<file path="config.mk">
export PLATFORM = ihp-sg13g2
export DESIGN_NAME = downsizing
export DESIGN_NICKNAME = d
export VERILOG_FILES = /design/src/rtl/downsizing.sv
export SDC_FILE = /design/constraint.sdc
export NUM_CORES = 1
export LEC_CHECK = 0
export BUFFER_PORTS_ARGS = -buffer_cell sg13g2_buf_4
export CORE_UTILIZATION = 46
export CTS_CLUSTER_SIZE = 4
export DETAILED_ROUTE_END_ITERATION = 10
export GPL_ROUTABILITY_DRIVEN = 0
export PLACE_DENSITY = 0.77
export SYNTH_ARGS = -nofsm -noshare
export SYNTH_HDL_FRONTEND = slang
export SYNTH_SLANG_ARGS = --single-unit
</file>
<file path="constraint.sdc">
create_clock -name aclk -period 1 [get_ports aclk]
set_clock_uncertainty 0.1 [all_clocks]
set_input_delay 0.05 -clock aclk [delete_from_list [all_inputs] [get_ports aclk]]
set_output_delay 0.05 -clock aclk [all_outputs]
set_load 0.05 [all_outputs]
</file>
<file path="src/rtl/downsizing.sv">
// AXI-Stream width halver: one 2*W-bit input beat becomes two W-bit output
// beats, upper half first, matching the packing order of the upsizing stage.
module downsizing #(
  parameter int W = 40
) (
  input  logic           aclk,
  input  logic           aresetn,
  input  logic [2*W-1:0] in_tdata,
  input  logic           in_tvalid,
  output logic           in_tready,
  output logic [W-1:0]   out_tdata,
  output logic           out_tvalid,
  input  logic           out_tready
);

  typedef enum logic [1:0] {
    EMPTY = 2'd0,
    UPPER = 2'd1,
    LOWER = 2'd2
  } state_t;

  // Handshake: a beat moves on a port exactly in a cycle where valid and ready
  // are both high at the rising edge. in_tready never looks at in_tvalid, and
  // out_tvalid/out_tdata hold steady while out_tvalid & ~out_tready.

  state_t         state, state_d;
  logic [2*W-1:0] data_buf, data_buf_d;
  logic [W-1:0]   out_data_d;
  logic           out_valid_d;
  logic           in_xfer;
  logic           out_xfer;

  // The out_tready -> in_tready path lets LOWER refill without a bubble.
  assign in_tready = aresetn & ((state == EMPTY) | ((state == LOWER) & out_tready));
  assign in_xfer   = in_tvalid & in_tready;
  assign out_xfer  = out_tvalid & out_tready;

  always_comb begin
    state_d    = state;
    data_buf_d = data_buf;
    out_data_d = out_tdata;
    case (state)
      EMPTY: begin
        if (in_xfer) begin
          data_buf_d = in_tdata;
          out_data_d = in_tdata[2*W-1:W];
          state_d    = UPPER;
        end
      end
      UPPER: begin
        if (out_xfer) begin
          out_data_d = data_buf[W-1:0];
          state_d    = LOWER;
        end
      end
      LOWER: begin
        if (out_xfer) begin
          if (in_xfer) begin
            data_buf_d = in_tdata;
            out_data_d = in_tdata[2*W-1:W];
            state_d    = UPPER;
          end else begin
            state_d = EMPTY;
          end
        end
      end
      default: begin
        state_d = EMPTY;
      end
    endcase
    out_valid_d = (state_d != EMPTY);
  end

  always_ff @(posedge aclk or negedge aresetn) begin
    if (!aresetn) begin
      state      <= EMPTY;
      data_buf   <= '0;
      out_tdata  <= '0;
      out_tvalid <= 1'b0;
    end else begin
      state      <= state_d;
      data_buf   <= data_buf_d;
      out_tdata  <= out_data_d;
      out_tvalid <= out_valid_d;
    end
  end

endmodule

</file>
==> run metrics, run 1 <==
drc violations 0; Core Footprint 14000 sq um; GR Overflow Total 0; Pre-Repair DR Iteration Count 4; commonest non-fill, non-tap cell in the layout buf_4; CTS Buffer Depth 2; # port buffers 125; failing checks max-fanout violations, negative setup slack; DR iter-0 viols 119; first-pass GRT wire length 23100 um; max-cap violations 0; Routed Antenna Nets 0; Area Overhead vs Synth 66.6%; Syn Nets 316; share of layout cells above drive strength 1 35.9%; initial antenna violation count 0; WL Metal4 81 um; RR Endpoint out_tdata[24]; dominant synthesized flop cell dfrbpq_1; HP Class input pin to async pin; Die ar. 24000 sq um; total length of routed Metal3 wires 6080 um; Die Span X 155 um; Multi-input gate area 2350 sq um; CP Launch Type register; worst skew pair latency 0.33 ns; Top Ports 126; worst reg2reg path depth 7; crit path kind register to register; fin crit period 1.12 ns; post-synth top area share 61.3%; Yosys cell types 15; H-tree levels 4; reg2reg start state[0]; fmax 0.891 GHz; area leader, netlist dfrbpq_1; setup ws final -0.122 ns; Initial Utilization 47.3%; Synth Area per Inst 28.6 sq um; fin nets 583; final setup fails 83; netlist area before placement 6630 sq um; vias in the first global route 3087; detailed placement HPWL 10300 um; CTS root buf buf_4; status finished with violations; flops & latches, synth 83; synthesized instance count 232; post-DR wirelength/cell 30.1 um; Final period util 112%; FILL cells 446; Seq/Total Area, Yosys 61.3%; Leak 332 nW; RSZ-0062 raised after global routing true; routed via count 2677; number of tap instances 0; TritonCTS Sinks 83; Synth Warn # 1; Reg area 4070 sq um; CTS Buf Count 17; actual slew at the worst max-slew pin 0.251 ns; synth top area cells dfrbpq_1 (61%), mux2_1 (33%), buf_8 (2.8%), buf_2 (0.68%), nand2b_1 (0.55%); most frequent cells in the layout buf_4 (126), mux2_1 (120), dlygate4sd3_1 (82), dfrbpq_1 (81), buf_8 (34); CP required 1.10 ns; n_diodes 0; Site Rows 31; Die Span Y 155 um; max-fanout violation count 1; Vias/cell 5.25; clk slew on worst S/H paths 0.04 ns; routed wire length 15400 um; power per cell area 1480 nW/um^2; Hold Slack 0.0626 ns; CP max FO 8; Slew Limit Fails 0; Max-Slew Margin vs Limit 90.0%; flop2flop setup slack -0.12 ns; final-report hold violation count 0; total routing usage reported by global routing 8.69%; Arrival @ worst endpoint 1.23 ns; maximum vdd drop 18100 uV; WL Metal2 9210 um; CTS tree done; pin count of the biggest net entering global routing 17; CP endpoint kind register; dpl ws -0.119 ns
[layout make-up]
| type | instances | area share (%) |
|---|---|---|
| sequential | 83 | 36.8 |
| multi-input combinational | 135 | 21.3 |
| timing repair buffer | 261 | 37.6 |
| clock inverter | 13 | 0.641 |
| inverter | 1 | 0.0493 |
| clock buffer | 17 | 3.55 |
[through the flow]
stage / instances / total power [mW] / instance area (sq um) / util (%) / setup TNS (ns)
CTS: 509 / 16.2 / 10900 / 78.0 / -6.91
detailed placement: 393 / 13.7 / 8970 / 64.1 / -5.36
global placement: 393 / 13.6 / 8970 / 64.1 / -2.98
global route: 510 / 17.0 / 11000 / 78.9 / -12.58
floorplan: 232 / 11.3 / 6640 / - / -2.76
finish: 510 / 16.3 / 11000 / 78.9 / -7.72
[routing by layer]
layer | vias to the layer above | part of all wire (%) | GRT usage, %
Metal5 | - | 0 | 0
Metal2 | 1210 | 60 | 23.3
Metal4 | 0 | 0.53 | 0
Metal1 | 1451 | - | -
Metal3 | 16 | 40 | 12.7
[what timing repair did]
action / 4_1_cts / 5_1_grt
setup buffers: 4 / 2
endpoints found under the hold margin: 85 / 0
setup endpoints to repair: 79 / 83
resized for setup: 12 / 10
hold buffers: 82 / 0
pin swaps: 2 / 2
[cell usage after synthesis (2+ instances only)]
master	n
a21oi_1	2
buf_2	5
buf_8	8
dfrbpq_1	83
mux2_1	120
nand2b_1	4
nand3b_1	2
[how the worst max path moves through the flow]
stage                     depth (start not counted)            end       start  slack, ns
after floorplan                                   4    data_buf[0]  out_tvalid      -0.04
after global placement                            6  out_tdata[32]    state[0]      -0.07
after detailed placement                          6  out_tdata[35]    state[0]      -0.12
after CTS                                         5   data_buf[19]    state[0]       -0.1
after global routing                              7  out_tdata[24]    state[0]      -0.18
final                                             7  out_tdata[24]    state[0]      -0.12
[cells by family (layout without fill, tap and decap cells)]
logic type / Yosys count / count (layout) / share of synthesized area, %
flip-flops: 83 / 83 / 61.3
AND/OR/NAND/NOR: 11 / 11 / 1.59
multiplexers: 120 / 120 / 32.8
AO/OA/AOI/OAI: 4 / 4 / 0.629
buffers and inverters: 14 / 292 / 3.61
[registers in the layout, summed over array words and instances, names as in the netlist]
name        count
state           2
out_tdata      40
data_buf       40
out_tvalid      1
[power by group]
part           internal (mW)  switching (mW)
Combinational           3.88            2.87
Sequential              6.82           0.631
Clock                   1.24           0.885
Total                   12.0            4.39
[worst max-delay path, stage by stage (launching register included)]
cell	delay [ns]
dfrbpq_2	0.20
nand3b_1	0.08
buf_4	0.10
a21oi_2	0.06
nor2_2	0.10
buf_8	0.11
buf_16	0.08
mux2_1	0.17
No activity file was read; power rests on OpenSTA's default activity.
==> inputs of run 2 (changes only) <==
--- a/config.mk
+++ b/config.mk
@@ -6,11 +6,15 @@
 export NUM_CORES = 1
 export LEC_CHECK = 0
 export BUFFER_PORTS_ARGS = -buffer_cell sg13g2_buf_4
-export CORE_UTILIZATION = 46
+export CELL_PAD_IN_SITES_DETAIL_PLACEMENT = 1
+export CELL_PAD_IN_SITES_GLOBAL_PLACEMENT = 1
+export CORE_MARGIN = 18
+export CORE_UTILIZATION = 39
 export CTS_CLUSTER_SIZE = 4
 export DETAILED_ROUTE_END_ITERATION = 10
 export GPL_ROUTABILITY_DRIVEN = 0
-export PLACE_DENSITY = 0.77
+export PLACE_DENSITY_LB_ADDON = 0.1
+export REMOVE_ABC_BUFFERS = 1
 export SYNTH_ARGS = -nofsm -noshare
 export SYNTH_HDL_FRONTEND = slang
 export SYNTH_SLANG_ARGS = --single-unit
==> run 2 against run 1 <==
  * The flow still finishes with violations (max-fanout violations, negative setup slack)
  * Die area grew 15%
  * Cell count is 0.98% lower
  * Global-route usage decreased by 0.83 points
  * Fmax rose by 0.98%
  * Sequential power about the same
  * First-iteration DRC count fell by 12%
  * Flip-flop and latch count stayed put
  * Critical path depth unchanged
==> run metrics, run 2 (synthesis results as in run 1) <==
status finished with violations; failing checks max-fanout violations, negative setup slack; CP most frequent cell buf_4; CP endpoint kind register; actual slew at the worst max-slew pin 0.247 ns (-0.00391 ns); placed insts 391 (-0.51%); pin count of the biggest net entering global routing 17 (unchanged); Die ar. 27700 sq um (+15%); H-tree levels 4 (unchanged); # port buffers 125 (unchanged); Initial Utilization 39.7% (-7.7 points); post-DR wirelength/cell 31.3 um (+3.8%); reg2reg start state[0]; Slew Limit Fails 0 (unchanged); total routing usage reported by global routing 7.86% (-0.83 points); Core Util, Final 65.1% (-14 points); Crit-path slowest cell dfrbpq_2; number of tap instances 0 (unchanged); GR Overflow Total 0 (unchanged); detailed placement HPWL 11200 um (+9.4%); fin crit period 1.11 ns (-0.0109 ns); FILL cells 878 (+97%); Arrival @ worst endpoint 1.23 ns (about the same); dpl cell area 8860 sq um (-1.2%); crit path cell chain nand3b_1 -> buf_4 -> a21oi_2 -> nor2_2 -> buf_4 -> buf_8 -> mux2_1; Flop pwr share 45.8% (+0.2 points); vias in the first global route 3182 (+3.1%); first-pass GRT wire length 23900 um (+3.2%); clk slew on worst S/H paths 0.03 ns (about the same); power per cell area 1490 nW/um^2 (+0.80%); Die Span Y 166 um (+7.3%); design area 10900 sq um (-1.5%); DR iter-0 viols 105 (-12%); Max-Slew Margin vs Limit 90.2% (+0.16 points); slowest stage delay, CP 0.19 ns (about the same); Die Span X 166 um (+7.3%); max-cap violations 0 (unchanged); n_diodes 0 (unchanged); Sw Pwr 4.39 mW (about the same); final-report hold violation count 0 (unchanged); routed via count 2712 (+1.3%); top flop regs data_buf x40, out_tdata x40, state x2; Non-Filler Instances 505 (-0.98%); dpl ws -0.127 ns (-0.00862 ns); CTS Buffer Depth 2 (unchanged); Crit path max-delay family buffers and inverters; Hold Slack 0.0910 ns (+0.0284 ns); switch share 27.0% (+0.18 points); most frequent cells in the layout buf_4 (130), mux2_1 (120), dfrbpq_1 (82), dlygate4sd3_1 (82), buf_8 (30); fin nets 578 (-0.86%); CTS tree done; Leak 451 nW (+36%); Pre-Repair DR Iteration Count 4 (unchanged); worst skew pair latency 0.35 ns (+0.02 ns); TritonCTS Sinks 83 (unchanged); CP max FO 8 (unchanged); initial antenna violation count 0 (unchanged); CTS Buf Count 17 (unchanged); routed wire length 15800 um (+2.8%); CP required 1.12 ns (+0.02 ns); Routed Antenna Nets 0 (unchanged); WP buf/inv 3 (unchanged); CTS root buf buf_4; Area Overhead vs Synth 64.1%; Core Footprint 16700 sq um (+19%); drc violations 0 (unchanged); commonest non-fill, non-tap cell in the layout buf_4; max-fanout violation count 1 (unchanged); setup ws final -0.111 ns (+0.0109 ns); fmax 0.900 GHz (+0.98%); final setup fails 78 (-6.0%); share of layout cells above drive strength 1 35.2% (-0.63 points); maximum vdd drop 12200 uV (-33%); crit path kind register to register; Combinational Power Share 40.8% (-0.6 points); CP Launch Type register; HP Class input pin to register; Site Rows 34 (+9.7%); internal power 11.8 mW (-0.93%); Final period util 111% (-1.1 points); Hold Path Origin aresetn; Vias/cell 5.37 (+2.3%); Critical Path Source state[0]; flop2flop setup slack -0.11 ns (about the same); Clock power frac 13.4% (+0.4 points); RSZ-0062 raised after global routing true; Top Ports 126 (unchanged)
[run 2: cell types whose count changed in the layout (fill, tap and decap cells not counted), sizes merged]
cell	delta
buf	-5
[run 2: layout make-up]
| type | count | area, sq um | area share, % |
|---|---|---|---|
| Multi-Input combinational cell | 135 | 2340 | 21.5 |
| Clock inverter | 13 | 70.8 | 0.650 |
| Sequential cell | 83 | 4070 | 37.4 |
| Clock buffer | 17 | 392 | 3.60 |
| Timing Repair Buffer | 256 | 4010 | 36.8 |
| Inverter | 1 | 5.44 | 0.0500 |
[run 2: through the flow]
stage / total power, mW / setup TNS, ns
2_1_floorplan: 11.1 / -59.97
3_3_place_gp: 13.5 / -5.72
3_5_place_dp: 13.6 / -8.07
4_1_cts: 16.2 / -5.83
5_1_grt: 16.9 / -8.91
6_report: 16.2 / -5.25
[run 2: per-layer routing]
layer | wire (um) | global-route usage, % | share of wire, % | vias up
Metal1 | - | - | - | 1443
Metal2 | 9170 | 21.1 | 58 | 1253
Metal3 | 6550 | 11.5 | 41 | 16
Metal4 | 73 | 0.0655 | 0.46 | 0
Metal5 | 0 | 0 | 0 | -
[run 2: worst paths after layout]
kind,endpoint,cells past startpoint
max in group asynchronous,data_buf[27],4
max,out_tdata[32],7
min in group asynchronous,out_tdata[13],3
min,state[0],6
min reg2reg,data_buf[32],1
max reg2reg,out_tdata[32],7
[run 2: power by group through the flow]
stage	clock network (mW)	registers, mW	logic [mW]
after floorplan	0	8.61	2.50
final	2.18	7.43	6.62
after detailed placement	0	7.48	6.10
after global routing	2.36	7.58	6.97
after CTS	2.21	7.44	6.58
after global placement	0	7.47	6.02
[run 2: worst min-delay path: stages]
cell	delay [ns]
buf_4	0.06
nand3b_1	0.04
buf_4	0.10
a21oi_2	0.04
buf_4	0.09
nand2b_1	0.10
[run 2: what timing repair did]
item | 4_1_cts | 5_1_grt
hold buffers | 82 | 0
endpoints found under the hold margin | 84 | 0
resized for setup | 14 | 5
endpoints found under the setup margin | 79 | 82
setup buffers | 3 | 1
pin swaps | 1 | 1
==> inputs of run 3 (changes only) <==
--- a/config.mk
+++ b/config.mk
@@ -9,7 +9,7 @@
 export CELL_PAD_IN_SITES_DETAIL_PLACEMENT = 1
 export CELL_PAD_IN_SITES_GLOBAL_PLACEMENT = 1
 export CORE_MARGIN = 18
-export CORE_UTILIZATION = 39
+export CORE_UTILIZATION = 43
 export CTS_CLUSTER_SIZE = 4
 export DETAILED_ROUTE_END_ITERATION = 10
 export GPL_ROUTABILITY_DRIVEN = 0
==> constraint.sdc (replaced) <==
create_clock -name aclk -period 1.1 [get_ports aclk]
set_clock_uncertainty 0.1 [all_clocks]
set_input_delay 0.055 -clock aclk [delete_from_list [all_inputs] [get_ports aclk]]
set_output_delay 0.055 -clock aclk [all_outputs]
set_load 0.05 [all_outputs]
==> run 3 against run 2 <==
  * Critical path depth unchanged
  * Via count increased by 1.5%
  * Routed wire length increased by 5.3%
  * Final area increased by 0.70%
  * The flow still finishes with violations (max-fanout violations, negative setup slack)
  * Power decreased by 9.1%
  * Fmax decreased by 1.4%
  * Setup slack improved by 0.084 ns
  * Non-clock buffer count increased by 5
==> run metrics, run 3 (synthesis results as in run 1) <==
FILL cells 756 (-14%); fmax 0.887 GHz (-1.4%); CTS tree done; fin nets 583 (+0.87%); Slew Limit Fails 0 (unchanged); placed insts 389 (-0.51%); number of tap instances 0 (unchanged); post-DR wirelength/cell 32.6 um (+4.3%); HP Class input pin to async pin; Core Util, Final 73.2% (+8.1 points); WP buf/inv 3 (unchanged); final setup TNS -0.352 ns (+4.89 ns); first-pass GRT wire length 24500 um (+2.9%); CP required 1.22 ns (+0.10 ns); total routing usage reported by global routing 8.67% (+0.81 points); Arrival @ worst endpoint 1.24 ns (about the same); actual slew at the worst max-slew pin 0.239 ns (-0.00804 ns); Pre-Repair DR Iteration Count 4 (unchanged); max-cap violations 0 (unchanged); Initial Utilization 44.3% (+4.6 points); GR Overflow Total 0 (unchanged); max layer used Metal5; CP endpoint kind register; RSZ-0062 raised after global routing true; vias in the first global route 3200 (+0.57%); failing checks max-fanout violations, negative setup slack; slowest stage delay, CP 0.19 ns (about the same); most frequent cells in the layout buf_4 (128), mux2_1 (120), dlygate4sd3_1 (84), dfrbpq_1 (82), buf_8 (29); worst skew pair latency 0.34 ns (about the same); Crit-path slowest cell dfrbpq_2; Non-Filler Instances 510 (+0.99%); fin crit period 1.13 ns (+0.0161 ns); DR iter-0 viols 120 (+14%); final-report hold violation count 0 (unchanged); CP Launch Type register; Top Ports 126 (unchanged); CTS Buffer Depth 2 (unchanged); status finished with violations; pin count of the biggest net entering global routing 17 (unchanged); max-fanout violation count 1 (unchanged); setup ws final -0.0272 ns (+0.0839 ns); worst reg2reg path depth 7 (unchanged); clk slew on worst S/H paths 0.04 ns (about the same); Die ar. 25700 sq um (-7.3%); Critical Path Source state[0]; top flop regs data_buf x40, out_tdata x40, state x2; n_diodes 0 (unchanged); crit path cell chain nand3b_1 -> buf_4 -> a21oi_2 -> nor2_2 -> buf_8 -> buf_16 -> mux2_1; initial antenna violation count 0 (unchanged); # port buffers 125 (unchanged); Area Overhead vs Synth 65.3%; H-tree levels 4 (unchanged); CTS root buf buf_4; Routed Antenna Nets 0 (unchanged); routed via count 2752 (+1.5%); Core Footprint 15000 sq um (-10%); detailed placement HPWL 11000 um (-1.9%); Max-Slew Margin vs Limit 90.5% (+0.32 points); CP Capture Point out_tdata[9]; TritonCTS Sinks 83 (unchanged); Worst path depth 7 (unchanged); total length of routed Metal3 wires 6250 um (-4.6%); maximum vdd drop 23100 uV (+90%); Crit path max-delay family buffers and inverters; WL Metal2 10200 um (+11%); Final Power 14.8 mW (-9.1%); drc violations 0 (unchanged); Die Span Y 160 um (-3.7%); Final period util 102% (-8.6 points); Site Rows 32 (-5.9%); Die Span X 160 um (-3.7%); routed wire length 16600 um (+5.3%); Vias/cell 5.40 (+0.48%); dpl ws 0.00312 ns (+0.130 ns); final setup fails 34 (-56%); flop2flop setup slack -0.03 ns (+0.08 ns); share of layout cells above drive strength 1 35.7% (+0.44 points); CP max FO 8 (unchanged); Leak 329 nW (-27%); reg2reg start state[0]; RR Endpoint out_tdata[9]; WL Metal4 176 um (+140%); CTS Buf Count 17 (unchanged); crit path kind register to register; power per cell area 1350 nW/um^2 (-9.7%); commonest non-fill, non-tap cell in the layout buf_4
==> run 3: cell types whose count changed in the layout (fill, tap and decap cells not counted) <==
cell,previous run,this run
buf_8,30,29
buf_1,19,20
nand2_2,0,1
buf_4,130,128
nand2_1,1,0
buf_16,6,7
buf_2,6,10
nor2_1,1,0
dlygate4sd3_1,82,84
nor2_2,1,2
==> run 3: report_power, final <==
part           switching, mW  internal (mW)  total (mW)
clock network          0.831           1.13        1.96
logic                   2.61           3.40        6.02
registers              0.578           6.20        6.78
total                   4.02           10.7        14.8
==> run 3: worst min path at each step <==
stage,to,slack [ns],from
6_report,data_buf[6],0.14,aresetn
5_1_grt,data_buf[27],0.15,aresetn
4_1_cts,data_buf[8],0.06,in_tvalid
3_5_place_dp,data_buf[19],0.15,in_tdata[19]
3_3_place_gp,data_buf[22],0.15,in_tdata[22]
2_1_floorplan,data_buf[0],0.05,aresetn
==> run 3: timing repair <==
| item | 4_1_cts | 5_1_grt |
|---|---|---|
| gates resized for setup | 2 | 23 |
| endpoints found under the setup margin | 9 | 68 |
| pin swaps | 1 | 2 |
| endpoints found under the hold margin | 89 | 0 |
| hold buffers | 84 | 0 |
| setup buffers | 1 | 7 |
==> run 3: routing by layer <==
layer / GRT usage, % / up-vias
Metal2: 24.5 / 1282
Metal1: - / 1448
Metal3: 11.6 / 18
Metal5: 0 / -
Metal4: 0.231 / 4
==> run 3: cell type report <==
| class | instances | area (sq um) | area share [%] |
|---|---|---|---|
| flip-flops and latches | 83 | 4070 | 37.1 |
| multi-input cells | 135 | 2350 | 21.4 |
| repair buffers | 261 | 4080 | 37.2 |
| clock buffers | 17 | 392 | 3.58 |
| inverters | 1 | 5.44 | 0.0497 |
| clock inverters | 13 | 70.8 | 0.646 |
==> run 3: stage by stage <==
stage / hold slack (ns) / area [sq um]
after CTS: 0.0576 / 10600
after detailed placement: 0.151 / 8790
after global routing: 0.152 / 11000
after floorplan: 0.0520 / 6400
final: 0.140 / 11000
after global placement: 0.149 / 8790
==> run 3: worst reg2reg max path: cells and delay by family, from the launching register on <==
| family | cells | stage delay, ns |
|---|---|---|
| buf+inv | 3 | 0.32 |
| simple gates | 2 | 0.18 |
| flops | 1 | 0.19 |
| compound gates | 1 | 0.06 |
| mux | 1 | 0.16 |
